$ cat src/rtl/pc_sequencer_pkg.sv
// Shared constants for the fetch PC sequencer.
// State encodings, widths and the default reset vector.
package pc_sequencer_pkg;

  localparam int PC_W = 32;
  localparam logic [PC_W-1:0] RESET_PC_DEF = 32'h4000_0000;

  typedef enum logic [1:0] {
    BOOT = 2'd0,
    RUN  = 2'd1,
    HOLD = 2'd2
  } seq_state_e;

  typedef struct packed {
    logic            event_v;
    logic [PC_W-1:0] target;
  } redir_t;

endpackage

$ cat src/rtl/pc_sequencer_target_calc.sv
// Branch / jump / jump-register target generation and link address.
// Purely combinational; jr beats jump beats branch.
import pc_sequencer_pkg::*;

module pc_target_calc (
  input  logic [PC_W-1:0] ex_pc,
  input  logic [15:0]     ex_imm16,
  input  logic [25:0]     ex_index26,
  input  logic [PC_W-1:0] jr_target,
  input  logic            branch_valid,
  input  logic            take_branch,
  input  logic            jump_valid,
  input  logic            jr_valid,
  output redir_t          redir,
  output logic [PC_W-1:0] link_addr
);

  logic [PC_W-1:0] seq_pc;
  logic [PC_W-1:0] br_tgt;
  logic [PC_W-1:0] j_tgt;
  logic [PC_W-1:0] jr_tgt;

  assign seq_pc    = ex_pc + 32'd4;
  assign link_addr = ex_pc + 32'd8;
  assign br_tgt    = seq_pc + {{14{ex_imm16[15]}}, ex_imm16, 2'b00};
  assign j_tgt     = (seq_pc & 32'hF000_0000)
                   | {4'b0000, ex_index26, 2'b00};
  assign jr_tgt    = jr_target & ~32'd3;

  // Overlapping valids are possible, so an ordered chain, not a unique case.
  always_comb begin
    redir.event_v = 1'b0;
    redir.target  = br_tgt;
    if (jr_valid) begin
      redir.event_v = 1'b1;
      redir.target  = jr_tgt;
    end else if (jump_valid) begin
      redir.event_v = 1'b1;
      redir.target  = j_tgt;
    end else if (branch_valid && take_branch) begin
      redir.event_v = 1'b1;
      redir.target  = br_tgt;
    end
  end

endmodule

$ cat src/rtl/pc_sequencer.sv
// Fetch PC register, stall/redirect sequencing and delay-slot aware redirect.
// Define PC_SEQ_BRANCH_STATS_EN to build the branch statistics counters.
import pc_sequencer_pkg::*;

module pc_sequencer #(
  parameter logic [31:0] RESET_PC = RESET_PC_DEF
) (
  input  logic        clk,
  input  logic        rst,
  input  logic        stall,
  input  logic        branch_valid,
  input  logic        take_branch,
  input  logic        jump_valid,
  input  logic        jr_valid,
  input  logic [31:0] ex_pc,
  input  logic [15:0] ex_imm16,
  input  logic [25:0] ex_index26,
  input  logic [31:0] jr_target,
  output logic [31:0] pc,
  output logic        fetch_valid,
  output logic        redirect,
  output logic [31:0] link_addr,
  output logic [31:0] branch_taken_cnt,
  output logic [31:0] branch_total_cnt
);

  redir_t redir;

  pc_target_calc u_calc (
    .ex_pc        (ex_pc),
    .ex_imm16     (ex_imm16),
    .ex_index26   (ex_index26),
    .jr_target    (jr_target),
    .branch_valid (branch_valid),
    .take_branch  (take_branch),
    .jump_valid   (jump_valid),
    .jr_valid     (jr_valid),
    .redir        (redir),
    .link_addr    (link_addr)
  );

  seq_state_e      state_q, state_d;
  logic [PC_W-1:0] pc_q, pc_d;
  logic [PC_W-1:0] pend_q, pend_d;
  logic            fv_q, fv_d;
  logic            redir_q, redir_d;

  always_comb begin
    state_d = state_q;
    pc_d    = pc_q;
    pend_d  = pend_q;
    fv_d    = fv_q;
    redir_d = 1'b0;
    case (state_q)
      BOOT: begin
        state_d = RUN;
        fv_d    = 1'b1;
      end
      RUN: begin
        if (!stall) begin
          if (redir.event_v) begin
            pc_d    = redir.target;
            redir_d = 1'b1;
          end else begin
            pc_d = pc_q + 32'd4;
          end
        end else if (redir.event_v) begin
          pend_d  = redir.target;
          state_d = HOLD;
        end
      end
      // The frozen execute stage re-presents its instruction; ignore it.
      HOLD: begin
        if (!stall) begin
          pc_d    = pend_q;
          redir_d = 1'b1;
          state_d = RUN;
        end
      end
      default: begin
        state_d = BOOT;
        fv_d    = 1'b0;
      end
    endcase
  end

  always_ff @(posedge clk or posedge rst) begin
    if (rst) begin
      state_q <= BOOT;
      pc_q    <= RESET_PC;
      pend_q  <= '0;
      fv_q    <= 1'b0;
      redir_q <= 1'b0;
    end else begin
      state_q <= state_d;
      pc_q    <= pc_d;
      pend_q  <= pend_d;
      fv_q    <= fv_d;
      redir_q <= redir_d;
    end
  end

  assign pc          = pc_q;
  assign fetch_valid = fv_q;
  assign redirect    = redir_q;

`ifdef PC_SEQ_BRANCH_STATS_EN
  logic [31:0] tot_q, tot_d;
  logic [31:0] tkn_q, tkn_d;
  logic        cnt_en;

  assign cnt_en = (state_q == RUN) && !stall && branch_valid;

  always_comb begin
    tot_d = tot_q;
    tkn_d = tkn_q;
    if (cnt_en) begin
      tot_d = tot_q + 32'd1;
      if (take_branch) tkn_d = tkn_q + 32'd1;
    end
  end

  always_ff @(posedge clk or posedge rst) begin
    if (rst) begin
      tot_q <= '0;
      tkn_q <= '0;
    end else begin
      tot_q <= tot_d;
      tkn_q <= tkn_d;
    end
  end

  assign branch_total_cnt = tot_q;
  assign branch_taken_cnt = tkn_q;
`else
  assign branch_total_cnt = '0;
  assign branch_taken_cnt = '0;
`endif

endmodule

$ cat config.mk
export PLATFORM = asap7
export DESIGN_NAME = pc_sequencer
export DESIGN_NICKNAME = d
export VERILOG_FILES = /design/src/rtl/pc_sequencer_pkg.sv /design/src/rtl/pc_sequencer_target_calc.sv /design/src/rtl/pc_sequencer.sv
export SDC_FILE = /design/constraint.sdc
export NUM_CORES = 1
export LEC_CHECK = 0
export BUFFER_PORTS_ARGS = -buffer_cell BUFx4_ASAP7_75t_R
export CORE_MARGIN = 2
export CORE_UTILIZATION = 56
export CORNER = WC
export DETAILED_ROUTE_END_ITERATION = 8
export PLACE_DENSITY = 0.85
export SLEW_MARGIN = 25
export SYNTH_ARGS = -nofsm -noshare
export SYNTH_HDL_FRONTEND = slang
export SYNTH_SLANG_ARGS = --single-unit
export TNS_END_PERCENT = 5
$ cat constraint.sdc
# times in ps, capacitances in fF
create_clock -name clk -period 970 [get_ports clk]
set_input_delay 145.5 -clock clk [delete_from_list [all_inputs] [get_ports clk]]
set_output_delay 145.5 -clock clk [all_outputs]
set_load 0.5 [all_outputs]
* Word-level counts from Yosys, hierarchy flattened
Index checks and enable logic that the tools add are counted.
** Cells by class
- Bitwise logic cells :: 1
- Equal/unequal tests :: 6
- Mux-type cells :: 16
- Add/sub/neg operators :: 4
- Reduce and logical (&&, ||, !) cells :: 7
** Operators by type and width (count)
- 33-bit 2-to-1 mux :: 3
- 32-bit 2-to-1 mux :: 3
- 32-bit by 3-bit adder with 32-bit output (second input constant) :: 2
- 32-bit one-hot mux with 2 select lines :: 1
- 32-bit adder :: 1
- 32-bit by 4-bit adder with 32-bit output (second input constant) :: 1
- 32-bit by 28-bit OR with 32-bit output :: 1
- 3-bit AND reduction :: 3
- 2-bit != test (second input constant) :: 4
- 2-bit 2-to-1 mux :: 3
- 2-bit one-hot mux with 3 select lines :: 1
- 1-bit one-hot mux with 2 select lines :: 2
- 1-bit 2-to-1 mux :: 3
- 2-bit by 1-bit equality test with 1-bit output (second input constant) :: 1
- 2-bit equality test (second input constant) :: 1
- 2-bit logical NOT :: 1
- 2-bit nonzero test :: 1
- 2-bit OR reduction :: 1
- 1-bit logical AND :: 1
** Word-level totals
- Flip-flop bits (word level) :: 68
- Output and inout bits :: 130

* Logic depth before layout (Yosys ltp)
Gate-level depths: netlist of the first run.
- Depth in word-level cells :: 8
- Depth in mapped cells :: 15
- Gate-level depth less buffers :: 13

* Cells and area by module
From an unflattened synthesis of the first run, not the netlist that was laid out.
** Second synthesis, totals
- Cell total of the unflattened synthesis :: 1031
- Area total of the unflattened synthesis :: 124.251 µm²
** By module, submodules not included
- pc_sequencer :: sequential area each 25.777 µm², area each 63.729 µm², cells an instance 481, instances 1
- pc_target_calc :: sequential area each 0.000 µm², area each 60.522 µm², cells an instance 550, instances 1

* Worst setup path after synthesis of the first run
Ideal clock, no wire load.
- Path type :: input-to-reg
- From :: input port ex_pc[2]
- To :: register pc_q[20], in the netlist pc[20]
- Stages on the path :: 14
- Slack :: 67.3 ps
- Path buffers :: 2
- Library setup time :: 36.7 ps
- Arrival :: 866.0 ps
- Cells stage by stage :: BUFx2 -> AND5x1 -> AND5x1 -> BUFx2 -> AO21x1 -> AND5x1 -> OA211x2 -> AND4x1 -> AO21x1 -> XNOR2x2 -> OA211x2 -> AO21x1 -> OA222x2 -> AOI21x1
** Between the ends
- Word-level cells in the longest chain between the ends :: 8
** Ends and longest elaborated chain
- from (decl) :: RTL line pc_sequencer.sv:15 : input logic [31:0] ex_pc,
- 32-bit by 3-bit adder with 32-bit output :: RTL line pc_sequencer_target_calc.sv:23 : assign seq_pc = ex_pc + 32'd4;
- 32-bit adder :: RTL line pc_sequencer_target_calc.sv:25 : assign br_tgt = seq_pc + {{14{ex_imm16[15]}}, ex_imm16, 2'b00};
- 33-bit 2-to-1 mux :: RTL line pc_sequencer_target_calc.sv:40 : end else if (branch_valid && take_branch) begin
- 33-bit 2-to-1 mux :: RTL line pc_sequencer_target_calc.sv:37 : end else if (jump_valid) begin
- 33-bit 2-to-1 mux :: RTL line pc_sequencer_target_calc.sv:34 : if (jr_valid) begin
- 32-bit 2-to-1 mux :: RTL line pc_sequencer.sv:61 : if (redir.event_v) begin
- 32-bit 2-to-1 mux :: RTL line pc_sequencer.sv:60 : if (!stall) begin
- 32-bit one-hot mux with 2 select lines :: RTL line pc_sequencer.sv:54 : case (state_q)
- to (signal assigned) :: RTL line pc_sequencer.sv:96 : pc_q <= pc_d;
- to (decl) :: RTL line pc_sequencer.sv:43 : logic [PC_W-1:0] pc_q, pc_d;
Every way passes these cells. The select of a mux whose other input is x is not followed.
A chain may end at the register's enable or synchronous reset.

* Worst setup path in the final report of the first run
- From :: register pc_q[4], in the netlist pc[4]
- To :: register pc_q[31], in the netlist pc[31]
** Between the ends
- Word-level cells in the longest chain between the ends :: 4
** Ends and longest elaborated chain
- 32-bit by 3-bit adder with 32-bit output :: RTL line pc_sequencer.sv:65 : pc_d = pc_q + 32'd4;
- 32-bit 2-to-1 mux :: RTL line pc_sequencer.sv:61
- 32-bit 2-to-1 mux :: RTL line pc_sequencer.sv:60
- 32-bit one-hot mux with 2 select lines :: RTL line pc_sequencer.sv:54
Every way passes these cells. The select of a mux whose other input is x is not followed.

==> results of run 1 <==
path summary, 6_finish.rpt:
path	end	cells after the start
setup reg to reg	pc[31]$_DFFE_PP0P_	12
hold / removal	pend_q[27]$_DFFE_PP0P_	1
min in group asynchronous	pend_q[1]$_DFFE_PP0P_	2
max in group asynchronous	pc[15]$_DFFE_PP0P_	3
hold reg to reg	pend_q[27]$_DFFE_PP0P_	1
setup / recovery	pc[31]$_DFFE_PP0P_	12
cell usage in the layout, fill, tap and decap left out, types with 46 or more instances in the layout:
master	Yosys	final
NAND2x1	63	63
TIELOx1	1	64
TIEHIx1	1	68
AND2x2	70	70
XNOR2x2	72	72
BUFx4	0	185
AO21x1	85	84
OA21x2	46	46
INVx1	102	101
DFFASRHQNx1	68	68
AND3x1	46	46
kinds of logic after synthesis:
kind of cell,count (synthesis),synth area share [%]
other,2,0.0714
XOR/XNOR,109,14.3
AND/OR/NAND/NOR,323,24.6
AO/OA/AOI/OAI,294,28.0
buffers and inverters,228,11.1
flip-flops,68,21.1
adder cells (fa/ha/maj),8,0.917
layout make-up:
class	count	area share, %
Clock buffer	14	1.24
Tap cell	108	2.19
Clock inverter	2	0.101
Multi-Input combinational cell	734	57.7
Inverter	102	3.12
Sequential cell	68	17.9
Tie cell	132	4.01
Timing Repair Buffer	197	13.7
per-layer routing:
metal	track usage [%]	share of wire [%]	up-vias
M1	-	-	3838
M2	21.6	32	5383
M3	20.7	48	751
M4	3.58	12	185
M5	4.25	7.6	0
M6	0	0	0
M7	0	0	-
stage by stage:
stage               setup slack (ps)  cells
finish                          48.0   1357
global route                    28.9   1357
CTS                             53.7   1355
detailed placement              34.7   1339
global placement                39.5   1336
floorplan                       67.3   1162
state kept, by name, summed over array words and instances, names as in the netlist:
name and cells:
fetch_valid 1, pc 32, pend_q 32, redirect 1, state_q 2
cells in the mapped netlist (9+ instances only):
cell type,n
NAND2x1,63
NOR2x1,24
XOR2x2,36
INVx1,102
AO221x1,16
AO21x1,85
OA211x2,33
OR4x1,18
AND5x1,11
AND2x2,70
OA21x2,46
AOI211x1,9
OR3x1,27
AND3x1,46
BUFx2,126
OAI21x1,20
XNOR2x2,72
AOI21x1,34
AO32x1,16
DFFASRHQNx1,68
OR2x2,21
AND4x1,31
power breakdown:
group	total [mW]	internal [mW]	switching (mW)
Clock	0.0505	0.0273	0.0232
Sequential	0.138	0.111	0.0271
Combinational	0.226	0.129	0.0959
worst max-delay path, cell delays in order (launching register included):
cell         delay (ps)
DFFASRHQNx1         115
OR4x1                89
OR4x1                86
OR5x1                99
OR3x1                72
OR4x1                77
OR4x1                89
OR3x1                68
OR3x1                62
XNOR2x1              22
AO221x1              39
OA21x2               36
AO31x2               35
==> impl_metrics.tcl, run 1 <==
set metrics [dict create \
    status "complete, no violations" \
    ys_top_cells_by_area "DFFASRHQNx1 (21%), XNOR2x2 (9.4%), BUFx2 (7.5%)" \
    gp_congestion 0.582 \
    setup_viol 0 \
    post-route-util_pct 67.2 \
    crit_fanout 6 \
    ctsLongestPathBuffers 2 \
    antenna_cells 0 \
    insertion_delay_ps 92 \
    first_global_vias 9199 \
    rrSetupSlack_ps 48 \
    grt_use_total_pct 10.2 \
    power_mw 0.414 \
    ctsHtreeMaxLevel 3 \
    area_delta_synth_final_pct 17.5 \
    yosys.area.top_type_share_pct 21.1 \
    power_density_mw_per_mm2 2880 \
    cts_tree "done" \
    viasPerCell 7.48 \
    drive_gt1_share_pct 41.5 \
    route.detailed.drc 0 \
    finClkSkew_ps 6.84 \
    wl_m2_mm 1.01 \
    yosysSeqAreaShare_pct 21.1 \
    dpl.hpwl_mm 2.57 \
    root_buffer "BUFx4" \
    cp-end-kind "flip-flop" \
    multi_input_area_um2 82.9 \
    wire_per_inst_um 2.29 \
    port_buffers 176 \
    start_util_pct 57.2 \
    final_nets 1358 \
    crit_type "reg -> reg" \
    fill_cells 1263 \
    grt_max_degree 39 \
    syn_inst 1032 \
    die_x_um 18.8 \
    cts-buffers-inserted 9 \
    overflow 0 \
    io_pins 243 \
    drtPass1Iterations 4 \
    r2r-start "pc[4]$_DFFE_PP0P_" \
    synth-seq-cells 68 \
    cts_resized 0 \
    holdWs_ps 84.5 \
    postCtsSetupRepairBufs 0 \
    hold_class "reg -> reg" \
    rows 54 \
    startpoint "pc[4]$_DFFE_PP0P_" \
    core_area_um2 214 \
    antenna_left 0 \
    hold_path_startpoint "pend_q[27]$_DFFE_PP0P_" \
    die_h_um 18.8 \
    final_max_slew_viol_count 0 \
    finalHoldViolCount 0 \
    yosysWarnings 1 \
    avgSynthCellArea_um2 0.119 \
    min_period_over_period_pct 95.1 \
    register_area_um2 25.8 \
    cts_hold_buf 0 \
    final_area_um2 144 \
    routed_wl_mm 3.11 \
    post-route-min-period_ps 922 \
    ys.flop_type "DFFASRHQNx1" \
    ys_async_sr_fraction_pct 100 \
    tightest_slew_ps 216 \
    irDropWorstVdd_uv 1760 \
    num_vias 10200 \
    synth_cell_type_count 41 \
    dpl_cell_area_um2 142 \
    grt_pass1_wl_mm 4.73 \
    rsz0062_at_grt "false" \
    tns_ps 0 \
    wl_m3_mm 1.50 \
    synth_top_area_cell "DFFASRHQNx1" \
    p_leak_nw 1440 \
    arrival_ps 985 \
    syn_area_um2 122 \
    path_clk_slew_ps 35 \
    relSlewSlack_pct 32.4 \
    fmax_ghz 1.08 \
    crit_required_ps 1033 \
    dieArea_um2 353 \
    wl_m4_um 364 \
    drt_iter0_drc 332 \
    startpoint_type "flip-flop" \
    drv_cap 0 \
    cts_sinks 68 \
]
(Power assumes the default switching activity.)
==> inputs of run 2 (changes only) <==
- BUFFER_PORTS_ARGS: -buffer_cell BUFx4_ASAP7_75t_R -> -buffer_cell BUFx3_ASAP7_75t_R
- CTS_BUF_LIST: default -> BUFx16f_ASAP7_75t_R
==> run 2 against run 1 <==
Net effect: critical path depth did not move; utilization fell by 0.63 points; die area did not move; design area fell by 0.93%; sequential power barely moved; flip-flop and latch count did not move; critical endpoint unchanged.
==> impl_metrics.tcl, run 2 (synthesized netlist as in run 1, its figures left out) <==
set metrics [dict create \
    status "complete, no violations" \
    startpoint_type "flip-flop" \
    rows 54 \
    cp-end-kind "flip-flop" \
    dpl_cell_area_um2 139 \
    wire_per_inst_um 2.28 \
    p_leak_nw 1430 \
    final_area_um2 142 \
    cts_sinks 68 \
    relSlewSlack_pct 31.7 \
    hold_class "reg -> reg" \
    fin_ws_ps 43.3 \
    drv_cap 0 \
    drt_iter0_drc 298 \
    final_nets 1359 \
    finClkSkew_ps 7.14 \
    cts_resized 0 \
    io_pins 243 \
    ctsLongestPathBuffers 2 \
    setup_viol 0 \
    holdWs_ps 83.8 \
    crit_required_ps 1002 \
    final_max_slew_viol_count 0 \
    p_sw_mw 0.151 \
    die_h_um 18.8 \
    intPower_mw 0.284 \
    post-route-min-period_ps 927 \
    die_x_um 18.8 \
    routed_wl_mm 3.10 \
    cts_hold_buf 0 \
    overflow 0 \
    clockPowerShare_pct 17.9 \
    viasPerCell 7.48 \
    root_buffer "BUFx16f" \
    seq_power_share_pct 31.8 \
    p_comb_share_pct 50.3 \
    core_area_um2 214 \
    insertion_delay_ps 67 \
    crit_fanout 6 \
    path_clk_slew_ps 15 \
    antenna_left 0 \
    arrival_ps 959 \
    drive_gt1_share_pct 41.2 \
    postCtsSetupRepairBufs 0 \
    dpl.hpwl_mm 2.54 \
    tightest_slew_ps 219 \
    min_period_over_period_pct 95.5 \
    grt_pass1_wl_mm 4.70 \
    dieArea_um2 353 \
    power_density_mw_per_mm2 3060 \
    swShare_pct 34.6 \
    place_ws_ps 42.6 \
    port_buffers 176 \
    fmax_ghz 1.08 \
    tns_ps 0 \
    rsz0062_at_grt "false" \
    crit_type "reg -> reg" \
    mostFrequentLayoutCell "BUFx3" \
    gp_congestion 0.589 \
    cts_tree "done" \
    ctsHtreeMaxLevel 3 \
    route.detailed.drc 0 \
    post-route-util_pct 66.5 \
    first_global_vias 9204 \
    grt_use_total_pct 10.3 \
    drtPass1Iterations 4 \
    rrSetupSlack_ps 43 \
    cts-buffers-inserted 9 \
    num_vias 10100 \
    start_util_pct 57.2 \
    mostFrequentLayoutCells "BUFx3 (180), INVx1 (104), AO21x1 (84)" \
    irDropWorstVdd_uv 1870 \
    area_delta_synth_final_pct 16.4 \
    finalHoldViolCount 0 \
    grt_max_degree 38 \
    antenna_cells 0 \
]
[run 2: cell types whose count changed in the layout (fill, tap and decap cells not counted), sizes merged]
| cell | previous run | this run |
|---|---|---|
| BUF | 211 | 207 |
| INV | 104 | 108 |
[run 2: final cells by class]
class / count / area, µm²
Fill cell: 1219 / 71.7
Multi-Input combinational cell: 734 / 82.9
Sequential cell: 68 / 25.8
Tie cell: 132 / 5.77
Timing Repair Buffer: 198 / 17.1
Clock buffer: 9 / 2.89
Inverter: 102 / 4.49
Clock inverter: 6 / 0.306
Tap cell: 108 / 3.15
[run 2: path summary, 6_finish.rpt]
kind / from / end / depth (start not counted)
min in group asynchronous: rst / pend_q[26]$_DFFE_PP0P_ / 2
max reg2reg: pc[4]$_DFFE_PP0P_ / pc[31]$_DFFE_PP0P_ / 12
min: pend_q[27]$_DFFE_PP0P_ / pend_q[27]$_DFFE_PP0P_ / 1
max: pc[4]$_DFFE_PP0P_ / pc[31]$_DFFE_PP0P_ / 12
min reg2reg: pend_q[27]$_DFFE_PP0P_ / pend_q[27]$_DFFE_PP0P_ / 1
max in group asynchronous: rst / pend_q[6]$_DFFE_PP0P_ / 3
[run 2: stage by stage]
stage,instances,power [mW]
2_1_floorplan,1162,0.305
3_3_place_gp,1338,0.353
3_5_place_dp,1338,0.357
4_1_cts,1353,0.435
5_1_grt,1357,0.452
6_report,1357,0.436
[run 2: metal layers]
layer,global-route usage [%],routed length [µm]
M2,21.3,1010
M5,4.46,235
M7,0,0
M4,3.65,361
M6,0,0
M3,20.7,1490
[run 2: power by group through the flow]
stage	clock network, mW	registers (mW)	logic, mW
floorplan	0	0.136	0.169
global placement	0	0.138	0.215
detailed placement	0	0.139	0.218
CTS	0.0782	0.139	0.219
global route	0.0806	0.141	0.231
finish	0.0781	0.139	0.219
[run 2: critical path, stage by stage, from the launching register on]
cell         delay, ps
DFFASRHQNx1        110
OR4x1               89
OR4x1               87
OR5x1              100
OR3x1               73
OR4x1               78
OR4x1               89
OR3x1               69
OR3x1               61
XNOR2x1             23
AO221x1             38
OA21x2              35
AO31x2              36
==> inputs of run 3 (changes only) <==
- CELL_PAD_IN_SITES_DETAIL_PLACEMENT: default -> 1
- CELL_PAD_IN_SITES_GLOBAL_PLACEMENT: default -> 2
- CORE_UTILIZATION: 56 -> 34
- PLACE_DENSITY: 0.85 -> 0.84
==> run 3 against run 2 <==
Net effect: first-iteration DRC count decreased by 33%; clock-buffer cell count unchanged; register-to-register slack improved by 16 ps; combinational power is essentially flat; worst setup slack better by 16 ps; power grew 0.31%; critical path depth did not move; worst hold slack got worse by 0.66 ps; critical path type unchanged; largest power group unchanged.
==> impl_metrics.tcl, run 3 (synthesized netlist as in run 1, its figures left out) <==
set metrics [dict create \
    status "complete, no violations" \
    power_mw 0.438 \
    root_buffer "BUFx16f" \
    relSlewSlack_pct 31.3 \
    final_nets 1358 \
    dpl_cell_area_um2 140 \
    rsz0062_at_grt "false" \
    dpl.hpwl_mm 2.97 \
    startpoint_type "flip-flop" \
    drv_cap 0 \
    grt_max_degree 47 \
    cts_tree "done" \
    crit_fanout 6 \
    power_density_mw_per_mm2 3050 \
    cts_resized 0 \
    grt_pass1_wl_mm 5.40 \
    wire_per_inst_um 2.60 \
    gp_congestion 0.554 \
    drt_iter0_drc 200 \
    layoutNonFillerInstCount 1387 \
    grt_use_total_pct 7.94 \
    start_util_pct 34.8 \
    cts-buffers-inserted 9 \
    fmax_ghz 1.10 \
    arrival_ps 944 \
    cts_sinks 68 \
    crit_required_ps 1003 \
    post-route-min-period_ps 911 \
    drive_gt1_share_pct 41.2 \
    core_area_um2 352 \
    dieArea_um2 528 \
    antenna_cells 0 \
    drtPass1Iterations 6 \
    die_h_um 23.0 \
    finalHoldViolCount 0 \
    hold_class "reg -> reg" \
    irDropWorstVdd_uv 1370 \
    port_buffers 176 \
    tightest_slew_ps 220 \
    finClkSkew_ps 5.09 \
    routed_wl_mm 3.60 \
    p_leak_nw 1440 \
    final_max_slew_viol_count 0 \
    insertion_delay_ps 66 \
    rows 69 \
    mostFrequentLayoutCells "BUFx3 (179), INVx1 (105), AO21x1 (84)" \
    dp.cells 1367 \
    min_period_over_period_pct 93.9 \
    die_x_um 23.0 \
    first_global_vias 9483 \
    crit_type "reg -> reg" \
    final_area_um2 144 \
    area_delta_synth_final_pct 17.3 \
    ctsLongestPathBuffers 2 \
    postCtsSetupRepairBufs 0 \
    num_vias 9987 \
    cp-end-kind "flip-flop" \
    ctsHtreeMaxLevel 3 \
    path_clk_slew_ps 15 \
    fill_cells 2356 \
    io_pins 243 \
    multi_input_area_um2 82.9 \
    viasPerCell 7.20 \
    antenna_left 0 \
    overflow 0 \
    cts_hold_buf 0 \
    register_area_um2 25.8 \
    route.detailed.drc 0 \
    setup_viol 0 \
    mostFrequentLayoutCell "BUFx3" \
    tns_ps 0 \
]
[run 3: cell types whose count changed in the layout (fill, tap and decap cells not counted), sizes merged]
cell	previous run	this run
BUF	207	206
INV	108	109
[run 3: final timing paths]
| kind | endpoint | from | slack [ps] | cells past startpoint |
|---|---|---|---|---|
| setup / recovery | pc[31]$_DFFE_PP0P_ | pc[5]$_DFFE_PP0P_ | 59 | 12 |
| hold / removal | pend_q[27]$_DFFE_PP0P_ | pend_q[27]$_DFFE_PP0P_ | 83 | 1 |
| setup reg to reg | pc[31]$_DFFE_PP0P_ | pc[5]$_DFFE_PP0P_ | 59 | 12 |
| hold reg to reg | pend_q[27]$_DFFE_PP0P_ | pend_q[27]$_DFFE_PP0P_ | 83 | 1 |
| max in group asynchronous | pc[30]$_DFFE_PP1P_ | rst | 680 | 4 |
| min in group asynchronous | pend_q[4]$_DFFE_PP0P_ | rst | 96 | 2 |
[run 3: power by group]
part / switching (mW) / total (mW) / internal (mW)
registers: 0.0279 / 0.140 / 0.112
logic: 0.0961 / 0.219 / 0.122
clock network: 0.0282 / 0.0790 / 0.0507
[run 3: layer usage]
metal	GRT usage, %	vias to the layer above	wire (µm)	part of all wire [%]
M1	-	3838	-	-
M2	16.7	5462	1350	37
M3	15.1	507	1630	45
M4	2.98	180	316	8.8
M5	4.12	0	312	8.7
M6	0	0	0	0
M7	0	-	0	0
[run 3: layout make-up]
class                   instances  share of cell area, %
tie cells                     132                   4.02
inverters                     102                   3.13
multi-input cells             734                   57.7
well taps                     138                   2.80
flip-flops and latches         68                   17.9
repair buffers                197                   12.1
clock buffers                   9                   2.01
clock inverters                 7                  0.244
[run 3: critical path, stage by stage, from the launching register on]
cell         delay [ps]
DFFASRHQNx1         112
OR4x1                88
OR4x1                87
OR5x1               102
OR3x1                59
OR4x1                73
OR4x1                91
OR3x1                70
OR3x1                63
XNOR2x1              22
AO221x1              38
OA21x2               36
AO31x2               36
[run 3: through the flow]
| step | hold WS (ps) | worst slack, ps | util [%] |
|---|---|---|---|
| floorplan | 77.6 | 67.3 | - |
| CTS | 82.8 | 60.2 | 40.6 |
| detailed placement | 83.0 | 37.2 | 39.7 |
| global route | 84.9 | 36.2 | 40.8 |
| global placement | 80.8 | 39.3 | 39.7 |
| finish | 83.2 | 58.9 | 40.8 |
